### src/rtl/truth_table_sweeper.sv
// Truth-table sweeper: drives {a,b,c} through rows 0..7, samples d after a settle
// delay, and compares the observed table against a latched expected minterm mask.
module truth_table_sweeper #(
    parameter int unsigned SETTLE_CYCLES = 1
) (
    input  logic       clk,
    input  logic       rst,
    input  logic       start,
    input  logic [7:0] expected,
    input  logic       d,
    output logic       a,
    output logic       b,
    output logic       c,
    output logic       busy,
    output logic       done,
    output logic       pass,
    output logic [7:0] captured,
    output logic [7:0] mismatch,
    output logic [2:0] first_fail
);

    localparam int unsigned CNT_W = 8;
    localparam int unsigned ROW_W = 3;
    localparam int unsigned TT_W  = 8;
    localparam logic [CNT_W-1:0] CNT_LAST = CNT_W'(SETTLE_CYCLES - 1);
    localparam logic [ROW_W-1:0] ROW_LAST = ROW_W'(TT_W - 1);

    typedef enum logic [1:0] {
        IDLE   = 2'd0,
        DRIVE  = 2'd1,
        SAMPLE = 2'd2,
        FINISH = 2'd3
    } state_t;

    state_t            state, state_d;
    logic [ROW_W-1:0]  row, row_d;
    logic [CNT_W-1:0]  cnt, cnt_d;
    logic [TT_W-1:0]   exp_q, exp_d;
    logic [TT_W-1:0]   cap_d, mis_d;
    logic              pass_d;
    logic [ROW_W-1:0]  ff_d;
    logic [ROW_W-1:0]  abc_d;
    logic              busy_d, done_d;

    // Index of the lowest set bit; 0 when no bit is set.
    function automatic logic [ROW_W-1:0] lowest_set(input logic [TT_W-1:0] v);
        logic [ROW_W-1:0] idx;
        logic             found;
        idx   = '0;
        found = 1'b0;
        for (int i = 0; i < int'(TT_W); i++) begin
            if (v[i] && !found) begin
                idx   = ROW_W'(i);
                found = 1'b1;
            end
        end
        return idx;
    endfunction

    // Registers: state, sweep bookkeeping and all outputs.
    always_ff @(posedge clk) begin
        if (rst) begin
            state      <= IDLE;
            row        <= '0;
            cnt        <= '0;
            exp_q      <= '0;
            captured   <= '0;
            mismatch   <= '0;
            pass       <= 1'b0;
            first_fail <= '0;
            {a, b, c}  <= '0;
            busy       <= 1'b0;
            done       <= 1'b0;
        end else begin
            state      <= state_d;
            row        <= row_d;
            cnt        <= cnt_d;
            exp_q      <= exp_d;
            captured   <= cap_d;
            mismatch   <= mis_d;
            pass       <= pass_d;
            first_fail <= ff_d;
            {a, b, c}  <= abc_d;
            busy       <= busy_d;
            done       <= done_d;
        end
    end

    // Next-state and next-output logic; results are finalised on the last sample edge.
    always_comb begin
        state_d = state;
        row_d   = row;
        cnt_d   = cnt;
        exp_d   = exp_q;
        cap_d   = captured;
        mis_d   = mismatch;
        pass_d  = pass;
        ff_d    = first_fail;

        case (state)
            IDLE: begin
                if (start) begin
                    state_d = DRIVE;
                    exp_d   = expected;
                    cap_d   = '0;
                    mis_d   = '0;
                    pass_d  = 1'b0;
                    ff_d    = '0;
                    row_d   = '0;
                    cnt_d   = '0;
                end
            end
            DRIVE: begin
                cnt_d = cnt + CNT_W'(1);
                if (cnt == CNT_LAST) begin
                    state_d = SAMPLE;
                end
            end
            SAMPLE: begin
                cap_d[row] = d;
                if (row == ROW_LAST) begin
                    state_d = FINISH;
                    mis_d   = cap_d ^ exp_q;
                    pass_d  = (mis_d == '0);
                    ff_d    = lowest_set(mis_d);
                end else begin
                    state_d = DRIVE;
                    row_d   = row + ROW_W'(1);
                    cnt_d   = '0;
                end
            end
            FINISH: begin
                state_d = IDLE;
            end
            default: begin
                state_d = IDLE;
            end
        endcase

        abc_d  = ((state_d == DRIVE) || (state_d == SAMPLE)) ? row_d : '0;
        busy_d = (state_d != IDLE);
        done_d = (state_d == FINISH);
    end

endmodule

### config.mk
export PLATFORM = ihp-sg13g2
export DESIGN_NAME = truth_table_sweeper
export DESIGN_NICKNAME = d
export VERILOG_FILES = /design/src/rtl/truth_table_sweeper.sv
export SDC_FILE = /design/constraint.sdc
export NUM_CORES = 1
export LEC_CHECK = 0
export BUFFER_PORTS_ARGS = -buffer_cell sg13g2_buf_4
export CAP_MARGIN = 40
export CORE_MARGIN = 20
export CORE_UTILIZATION = 45
export CTS_CLUSTER_DIAMETER = 50
export DETAILED_ROUTE_END_ITERATION = 8
export PLACE_DENSITY = 0.65
export SLEW_MARGIN = 15
export SYNTH_ARGS = -nofsm -noshare
export SYNTH_HDL_FRONTEND = slang
export SYNTH_SLANG_ARGS = --single-unit
export TNS_END_PERCENT = 30
### constraint.sdc
create_clock -name clk -period 3.4 [get_ports clk]
set_input_delay 0 -clock clk [delete_from_list [all_inputs] [get_ports clk]]
set_output_delay 0 -clock clk [all_outputs]
set_load 0.02 [all_outputs]
# Word level (Yosys, flattened, before mapping)
# Index checks and enable logic that the tools add are counted.
# word_totals
register_bits,46
in_bits,12
output_inout_bits,25
# op_classes
add_sub_neg,2
order_cmp,2
n_eq_ne,10
muxes,50
n_bitwise,2
n_reduce_logical,27
# op_table
cell,n
$pmux 8 s2,2
$mux 3,10
$mux 1,25
$mux 8,3
$pmux 8 s3,1
$logic_not 8->1,2
$pmux 3 s2,2
$add 8x1->8 const B,1
$bwmux 8,1
$eq 2x2->1 const B,4
$logic_and 1x1->1,8
$pmux 2 s4,1
$xor 8x8->8,1
$logic_not 1->1,7
$mux 2,3
$ne 2x2->1 const B,3
$reduce_and 3->1,2
$eq 2x1->1 const B,2
$lt 3x4->1 const B,1
$reduce_and 2->1,2
$reduce_bool 2->1,2
$add 3x1->3 const B,1
$demux 1 s3,1
$eq 3x3->1 const B,1
other kinds (7),7

# Longest topological paths before layout
# Gate-level depths: netlist of the first run.
# logic_depth
depth_word,44
mapped_depth,8
mapped_depth_nobuf,7

# Worst setup path after synthesis of the first run
# No wires, ideal clock.
# synth_timing
path_type,flip-flop to flip-flop
from,reg row[2]
to,reg first_fail[0]
setup_ns,0.128
t_arrival_ns,1.161
setup_slack_ns,2.111
stages_incl_launch_ff,9
path_buffers,1
period_less_slack_ns,1.289
cell_sequence,dfrbpq_1 -> buf_16 -> nor3_1 -> mux2_1 -> xor2_1 -> or4_1 -> nor4_2 -> a21oi_1 -> o21ai_1
# synth_between
elab_chain_cells,44
# synth_rtl
element,line_no,text
from (decl),36,"logic [ROW_W-1:0] row, row_d;"
from (signal assigned),76,row <= row_d;
$lt 3x4->1 (not written as such) / $ge 3x1->1 (equally long branches),120,cap_d[row] = d;
$logic_and 1x1->1 (not written as such),120,
$mux 1 (not written as such),120,
$demux 1 s3,120,
$bwmux 8,120,
$xor 8x8->8,123,mis_d = cap_d ^ exp_q;
$mux 1,52,if (v[i] && !found) begin
$mux 1,121,if (row == ROW_LAST) begin
(+28 left out),-,
$mux 1,52,
$mux 1,121,
$mux 1,100,case (state)
$logic_not 1->1,52,
$logic_and 1x1->1,52,
$mux 3,52,
$mux 3,121,
$pmux 3 s2,100,
to (signal assigned),70,first_fail <= '0;
to (signal assigned),82,first_fail <= ff_d;
to (decl),19,output logic [2:0] first_fail
# Several ways; a longest one is shown, not always the timed one. The select of a mux whose other input is x is not followed.
# A chain may end at the register's enable or synchronous reset.

# Worst setup path after layout of the first run
# layout_timing
from,reg row[1]
to,reg first_fail[0]
# Same word-level chain as after synthesis.

==> impl_metrics.json, run 1 <==
{
  "run_status": "finished clean",
  "syn2layout_area_growth_pct": 24.5,
  "slew_violations": 0,
  "die_w_um": 139,
  "synth_warnings": 1,
  "io_buffers": 36,
  "antenna_found_initial": 0,
  "hold_path_depth": 3,
  "synth.distinct_cells": 30,
  "fin_cells": 383,
  "min_period_ns": 1.57,
  "wl_mm": 8.53,
  "nNetsFinal": 395,
  "ir_drop_mv": 2.70,
  "ant_nets": 0,
  "required_ns": 3.50,
  "critical_path_class": "flop to flop",
  "finish.utilization": 0.592,
  "critPathBufInv": 1,
  "rsz0062_at_grt": "false",
  "dr.pass1.iters": 4,
  "critPathLaunch": "row[1]$_SDFF_PP0_",
  "power.leakage_nw": 261,
  "cts_tree": "built",
  "fp-row-count": 25,
  "max-clock-path-buffers": 2,
  "seq_area_frac_synth": 0.507,
  "totalNegativeSetupSlack_ns": 0,
  "die_area_um2": 19400,
  "grt_max_degree": 9,
  "crit_path_max_incr_delay_ns": 0.23,
  "numCtsBuffers": 9,
  "finalClockSkew_ns": 0.00937,
  "max_freq_mhz": 636,
  "finalHoldViolCount": 0,
  "p_switching_uw": 190,
  "root_buffer": "buf_4",
  "reg2reg_depth": 8,
  "postCtsResizedCells": 0,
  "slew_headroom": 0.863,
  "rr_startpoint": "row[1]$_SDFF_PP0_",
  "crit_path_end_kind": "flop",
  "fin_crit_sh": 0.462,
  "worst_pin_slew_ns": 0.343,
  "n_fill_cell": 530,
  "placedCellCount": 363,
  "placed_area_um2": 5240,
  "critPathTopFamily": "simple AND/OR/NAND/NOR gates",
  "clk_pin_slew_ns": 0.05,
  "place_congestion": 0.482,
  "seqPwrFrac": 0.702,
  "syn-cell-area_um2": 4440,
  "dp_hpwl_mm": 6.63,
  "viasPerCell": 5.70,
  "ios": 37,
  "pwr-share-clk": 0.208,
  "cap_violations": 0,
  "first_iter_violations": 126,
  "cp-start-kind": "flop",
  "clk_latency_ns": 0.23,
  "synth_top_area_frac": 0.507,
  "combPwrFrac": 0.090,
  "core_area_um2": 9340,
  "crit_cells": 8,
  "hp-class": "input port to flop",
  "cp_data_arrival_time_ns": 1.67,
  "synth_top_area_cell": "dfrbpq_1",
  "final_area_um2": 5530,
  "pwr_density_cell_nw_per_um2": 194,
  "die_y_um": 139,
  "ys_top_cells_by_area": "dfrbpq_1, a21oi_1, nand2_1",
  "overflow": 0,
  "crit_path_top_delay_cell": "dfrbpq_1",
  "htreeDepth": 3,
  "netlist_instances": 281,
  "cts_sinks": 46,
  "vias": 2183,
  "post_drt_wl_per_cell_um": 22.3,
  "drive_above_1_share": 0.128,
  "setup_viol": 0,
  "taps": 0,
  "cp_max_fo": 8,
  "yosys_register_bits": 46,
  "grt_pass1_vias": 2186,
  "switching_share": 0.178,
  "drc": 0,
  "final_cell_mix": "dfrbpq_1, tiehi, buf_4, nand2_1, nor2_1",
  "n_antenna_cell": 0,
  "hp-start": "start",
  "grt_pass1_wl_mm": 13.9,
  "drv_fanout": 0,
  "synth.avg_cell_area_um2": 15.8,
  "grt_use_total": 0.0629,
  "crit_chain": "buf_1 -> nor3_1 -> mux2_1 -> xor2_1 -> or4_1 -> nor4_2 -> a21oi_1 -> o21ai_1",
  "internal_power_uw": 880,
  "start_util": 0.476
}
-- layout make-up --
cell class / count / area, um^2 / share of cell area
tie cells: 46 / 334 / 0.0604
inverters: 19 / 103 / 0.0187
repair buffers: 57 / 757 / 0.137
flip-flops and latches: 46 / 2250 / 0.407
clock inverters: 2 / 10.9 / 0.00197
clock buffers: 9 / 131 / 0.0236
multi-input cells: 204 / 1940 / 0.351
-- repair_timing --
item                                    CTS  global route
setup buffers                             0             0
endpoints found under the hold margin    10             0
endpoints found under the setup margin    0             0
hold buffers                              9             0
-- worst min-delay path, delay by kind of cell --
family / cells / cell delay [ns]
buffers and inverters: 1 / 0.07
AND/OR/NAND/NOR: 2 / 0.20
-- cells in the mapped netlist, drive strengths merged --
cell type / instances
a21o: 3
a21oi: 28
a22oi: 20
and2: 8
and3: 2
and4: 1
buf: 11
dfrbpq: 46
inv: 19
mux2: 5
nand2: 32
nand2b: 9
nand3: 6
nand3b: 8
nand4: 2
nor2: 32
nor2b: 7
nor3: 7
nor4: 6
o21ai: 21
or3: 1
or4: 1
tiehi: 1
xor2: 5
-- cells by family (layout without fill, tap and decap cells) --
kind of cell / Yosys count / after routing / share of synthesized area
mux: 5 / 5 / 0.0204
buf+inv: 30 / 87 / 0.0543
xor+xnor: 5 / 5 / 0.0163
simple gates: 122 / 122 / 0.243
other cells: 1 / 46 / 0.00163
flops: 46 / 46 / 0.507
compound gates: 72 / 72 / 0.157
-- flip-flops by register name, summed over array words and instances (netlist names), 2 cells and up --
name        count
captured        8
cnt             8
exp_q           8
mismatch        8
first_fail      3
row             3
state           2
-- per-layer routing --
layer   part of all wire  global-route usage  up-vias  wire length [um]
Metal1                 -                   -     1167                 -
Metal2              0.54               0.160      973              4620
Metal3              0.44              0.0995       43              3730
Metal4             0.021                   0        0               178
Metal5                 0                   0        -                 0
-- metrics by stage --
step                power, mW  worst slack [ns]  hold WS (ns)
finish                   1.07              1.83        0.0844
CTS                      1.08              1.85        0.0741
detailed placement      0.850              1.87         0.175
floorplan               0.821              2.11         0.106
global route             1.11              1.69        0.0798
global placement        0.848              1.94         0.172
-- power groups by stage --
stage	Sequential, mW	Clock [mW]	Combinational (mW)
finish	0.752	0.223	0.0961
global route	0.752	0.249	0.107
CTS	0.751	0.231	0.0952
detailed placement	0.762	0	0.0884
global placement	0.762	0	0.0867
floorplan	0.759	0	0.0620
-- path summary, 6_finish.rpt --
kind	slack (ns)	to
worst max-delay path	1.83	first_fail[0]$_SDFFE_PP0P_
worst min-delay path	0.08	busy$_SDFF_PP0_
worst max register to register	1.83	first_fail[0]$_SDFFE_PP0P_
worst min register to register	0.31	first_fail[0]$_SDFFE_PP0P_
Power figures use the tool's default switching activity.
==> run 2: changes to the inputs <==
Settings changed: PLACE_DENSITY 0.65 to 0.68.
Clock period 3.4 ns to 1.4 ns, I/O delays scaled along.
==> run 2 against run 1 <==
  * Clock power up 140%
  * Die area did not move
  * First-iteration DRC count decreased by 1.6%
  * Maximum frequency increased by 19%
  * Hold slack worse by 0.0081 ns
  * Via count rose by 0.60%
  * Register-to-register slack worse by 1.7 ns
  * Critical path type unchanged
  * Global-route usage fell by 0.25 points
  * Sequential power grew 140%
  * Final area is 3.3% higher
==> impl_metrics.json, run 2 (synthesis results as in run 1) <==
{
  "critical_path_class": "flop to flop",
  "core_area_um2": 9340,
  "cts_tree": "built",
  "grt_max_degree": 9,
  "multi_input_area_um2": 1970,
  "cap_violations": 0,
  "regArea_um2": 2260,
  "htreeDepth": 3,
  "clk_latency_ns": 0.23,
  "run_status": "finished clean",
  "totalNegativeSetupSlack_ns": 0,
  "rsz0062_at_grt": "true",
  "grt_pass1_vias": 2164,
  "die_w_um": 139,
  "overflow": 0,
  "hp-class": "input port to flop",
  "dr.pass1.iters": 4,
  "detailedPlace.worstSlack_ns": 0.0201,
  "max_freq_mhz": 758,
  "pwr-share-clk": 0.202,
  "final_cell_mix": "tiehi, buf_4, dfrbpq_1, nand2_1",
  "required_ns": 1.50,
  "post_drt_wl_per_cell_um": 20.9,
  "wl_mm": 8.41,
  "finish.utilization": 0.612,
  "final_area_um2": 5720,
  "grt_use_total": 0.0605,
  "cp-start-kind": "flop",
  "place_congestion": 0.480,
  "min_period_ns": 1.32,
  "internal_power_mw": 2.15,
  "drv_fanout": 0,
  "fp-row-count": 25,
  "drc": 0,
  "cp_max_fo": 8,
  "combPwrFrac": 0.096,
  "n_fill_cell": 513,
  "fin_cells": 403,
  "finalClockSkew_ns": 0.00936,
  "reg2reg_slack_ns": 0.08,
  "root_buffer": "buf_4",
  "nNetsFinal": 415,
  "placed_area_um2": 5370,
  "ant_nets": 0,
  "syn2layout_area_growth_pct": 28.6,
  "ir_drop_mv": 7.25,
  "fin_crit_sh": 0.942,
  "numCtsBuffers": 9,
  "max-clock-path-buffers": 2,
  "switching_share": 0.173,
  "io_buffers": 36,
  "viasPerCell": 5.45,
  "slew_violations": 0,
  "die_y_um": 139,
  "layout_setup_ws_ns": 0.0811,
  "p_switching_uw": 450,
  "taps": 0,
  "dp_hpwl_mm": 6.46,
  "finalHoldViolCount": 0,
  "die_area_um2": 19400,
  "first_iter_violations": 124,
  "cts_sinks": 46,
  "ios": 37,
  "worst_pin_slew_ns": 0.304,
  "crit_path_end_kind": "flop",
  "grt_pass1_wl_mm": 13.2,
  "vias": 2196,
  "placedCellCount": 380,
  "pwr_density_cell_nw_per_um2": 455,
  "cp_data_arrival_time_ns": 1.42,
  "clk_pin_slew_ns": 0.05,
  "power.leakage_nw": 254,
  "antenna_found_initial": 0,
  "total_power_mw": 2.60,
  "setup_viol": 0,
  "seqPwrFrac": 0.702,
  "n_antenna_cell": 0,
  "slew_headroom": 0.879,
  "start_util": 0.476,
  "drive_above_1_share": 0.146,
  "whs_ns": 0.0763
}
-- run 2: per-layer routing --
layer	wire, um	track usage	up-vias
Metal2	4540	0.151	968
Metal1	-	-	1205
Metal3	3740	0.0971	23
Metal5	0	0	-
Metal4	121	0	0
-- run 2: final timing paths --
path	cells past startpoint	from	to
worst min register to register	2	first_fail[0]$_SDFFE_PP0P_	first_fail[0]$_SDFFE_PP0P_
worst max-delay path	8	row[1]$_SDFF_PP0_	pass$_SDFFE_PP0P_
worst min-delay path	4	start	row[2]$_SDFF_PP0_
worst max register to register	8	row[1]$_SDFF_PP0_	pass$_SDFFE_PP0P_
-- run 2: layout make-up --
class | instances | area share
inverter | 19 | 0.0181
sequential | 46 | 0.395
multi-input combinational | 204 | 0.344
clock buffer | 9 | 0.0229
timing repair buffer | 77 | 0.159
clock inverter | 2 | 0.00190
tie | 46 | 0.0584
-- run 2: power groups by stage --
stage / clock (mW) / sequential [mW] / combinational [mW]
after floorplan: 0 / 1.84 / 0.150
after global placement: 0 / 1.85 / 0.222
after CTS: 0.553 / 1.82 / 0.241
final: 0.526 / 1.82 / 0.249
after global routing: 0.592 / 1.82 / 0.278
after detailed placement: 0 / 1.85 / 0.223
-- run 2: worst max-delay path, cell delays in order, from the launching register on --
cell and delay [ns]:
dfrbpq_2 0.23, buf_4 0.13, nand3b_1 0.08, mux2_1 0.17, xor2_1 0.13, nand2b_2 0.17, nor4_1 0.13, a22oi_1 0.09
nor2_1 0.06
-- run 2: repair_timing --
action | CTS | global route
hold buffers | 9 | 0
pin swaps | 0 | 3
gates resized for setup | 1 | 9
cloned | 0 | 0
setup buffers | 0 | 3
endpoints found under the setup margin | 2 | 5
endpoints found under the hold margin | 10 | 0
==> run 3: changes to the inputs <==
Settings changed: BUFFER_PORTS_ARGS -buffer_cell sg13g2_buf_4 to not set, DONT_BUFFER_PORTS set to 1, PLACE_DENSITY 0.68 to 0.63.
==> run 3 against run 2 <==
  * Count of clock-buffer cells in the layout is the same
  * Hold slack lost 0.019 ns
  * Non-clock buffer count down 36
  * Final area fell by 8.9%
  * Power fell by 0.74%
  * Clock power is essentially flat
  * Sequential share of layout area rose by 3.8 points
  * Clock skew shrank 0.0021 ns
  * Highest routed layer is now Metal5
  * Via count fell by 2.8%
  * First-iteration DRC count decreased by 21%
  * Critical path depth shrank 1
  * Sequential cell count is the same
==> impl_metrics.json, run 3 (synthesis results as in run 1) <==
{
  "numCtsBuffers": 9,
  "slew_violations": 0,
  "r2r_end": "first_fail[2]$_SDFFE_PP0P_",
  "cp_max_fo": 8,
  "drc": 0,
  "n_fill_cell": 525,
  "reg2reg_slack_ns": 0.06,
  "start_util": 0.476,
  "final_cell_mix": "tiehi, dfrbpq_1, nand2_1, nor2_1, a21oi_1",
  "n_antenna_cell": 0,
  "htreeDepth": 3,
  "clk_pin_slew_ns": 0.05,
  "syn2layout_area_growth_pct": 17.2,
  "cap_violations": 0,
  "crit_path_end_kind": "flop",
  "nNetsFinal": 379,
  "antenna_found_initial": 0,
  "grt_use_total": 0.0597,
  "clk_latency_ns": 0.24,
  "reg2reg_depth": 7,
  "dr.pass1.iters": 6,
  "setup_viol": 0,
  "cts_sinks": 46,
  "post_drt_wl_per_cell_um": 23.1,
  "min_period_ns": 1.34,
  "slew_headroom": 0.867,
  "fin_crit_sh": 0.957,
  "die_area_um2": 19400,
  "io_buffers": 0,
  "finish.utilization": 0.557,
  "critical_path_class": "flop to flop",
  "cts_tree": "built",
  "core_area_um2": 9340,
  "cp-start-kind": "flop",
  "rr_startpoint": "row[2]$_SDFF_PP0_",
  "hp-start": "start",
  "power.leakage_nw": 280,
  "die_w_um": 139,
  "root_buffer": "buf_4",
  "die_y_um": 139,
  "required_ns": 1.51,
  "drt-metal2-wl_mm": 4.65,
  "wl_mm": 8.47,
  "pwr_density_cell_nw_per_um2": 495,
  "worst_pin_slew_ns": 0.335,
  "vias": 2135,
  "drv_fanout": 0,
  "finalHoldViolCount": 0,
  "drive_above_1_share": 0.0599,
  "viasPerCell": 5.82,
  "overflow": 0,
  "dr_wl_metal4_um": 209,
  "fp-row-count": 25,
  "final_common_cell": "tiehi",
  "rsz0062_at_grt": "true",
  "placed_area_um2": 4790,
  "critPathLaunch": "row[2]$_SDFF_PP0_",
  "max-clock-path-buffers": 2,
  "taps": 0,
  "cp_data_arrival_time_ns": 1.45,
  "ir_drop_mv": 4.62,
  "dp_hpwl_mm": 6.07,
  "dr_wl_metal3_mm": 3.59,
  "run_status": "finished clean",
  "hp-class": "input port to flop",
  "ant_nets": 0,
  "place_congestion": 0.475,
  "final_area_um2": 5210,
  "grt_pass1_vias": 2073,
  "max_freq_mhz": 746,
  "grt_pass1_wl_mm": 12.9,
  "first_iter_violations": 98,
  "cp-endpoint": "first_fail[2]$_SDFFE_PP0P_",
  "finalClockSkew_ns": 0.00723,
  "grt_max_degree": 34,
  "ios": 37
}
-- run 3: cell types whose count changed in the layout (fill, tap and decap cells not counted) --
cell,previous run,this run
and2_1,7,8
and2_2,1,0
buf_1,30,26
buf_2,1,3
buf_4,46,9
dlygate4sd3_1,9,12
nand2b_1,8,9
nand2b_2,1,0
-- run 3: layer usage --
layer   GRT usage  part of all wire  vias to the layer above
Metal3     0.0931              0.42                       39
Metal1          -                 -                     1140
Metal5          0            0.0020                        -
Metal2      0.153              0.55                      954
Metal4          0             0.025                        2
-- run 3: power breakdown --
part           internal [mW]  switching [mW]  total [mW]
clock                  0.240           0.286       0.526
combinational         0.0866           0.141       0.228
sequential              1.81          0.0190        1.83
-- run 3: worst min-delay path by stage --
stage                                       end  slack [ns]  cells past startpoint
after floorplan           exp_q[0]$_SDFFE_PP0P_        0.11                      2
after global placement    exp_q[4]$_SDFFE_PP0P_        0.07                      1
after detailed placement  exp_q[4]$_SDFFE_PP0P_        0.07                      1
after CTS                       busy$_SDFF_PP0_       0.003                      2
after global routing        state[0]$_SDFF_PP0_        0.06                      3
final                     exp_q[5]$_SDFFE_PP0P_        0.06                      3
-- run 3: through the flow --
step	TNS (ns)	hold slack [ns]	total power [mW]	std cells	worst slack (ns)
3_5_place_dp	0	0.0698	2.04	336	0.0632
5_1_grt	-0.0147	0.0572	2.67	367	-0.00916
6_report	0	0.0577	2.58	367	0.0599
4_1_cts	0	0.00254	2.60	358	0.00792
3_3_place_gp	0	0.0675	2.03	336	0.0849
2_1_floorplan	0	0.106	1.99	326	0.111
-- run 3: cell type report --
class / count / area (um^2) / share of cell area
inverter: 19 / 103 / 0.0199
sequential: 46 / 2260 / 0.434
clock inverter: 2 / 10.9 / 0.00209
tie: 46 / 334 / 0.0641
clock buffer: 9 / 131 / 0.0251
timing repair buffer: 41 / 412 / 0.0791
multi-input combinational: 204 / 1960 / 0.376
-- run 3: critical path, stage by stage, from the launching register on --
cell	delay [ns]
dfrbpq_2	0.24
nand3b_1	0.12
mux2_1	0.16
xor2_1	0.24
nand2b_1	0.18
or3_1	0.11
nand3_1	0.08
a21oi_1	0.08
-- run 3: repair_timing --
action                                 in CTS  in global routing
setup buffers                               0                  3
endpoints found under the hold margin      36                  1
setup endpoints to repair                   0                  4
resized for setup                           0                  6
hold buffers                               11                  1
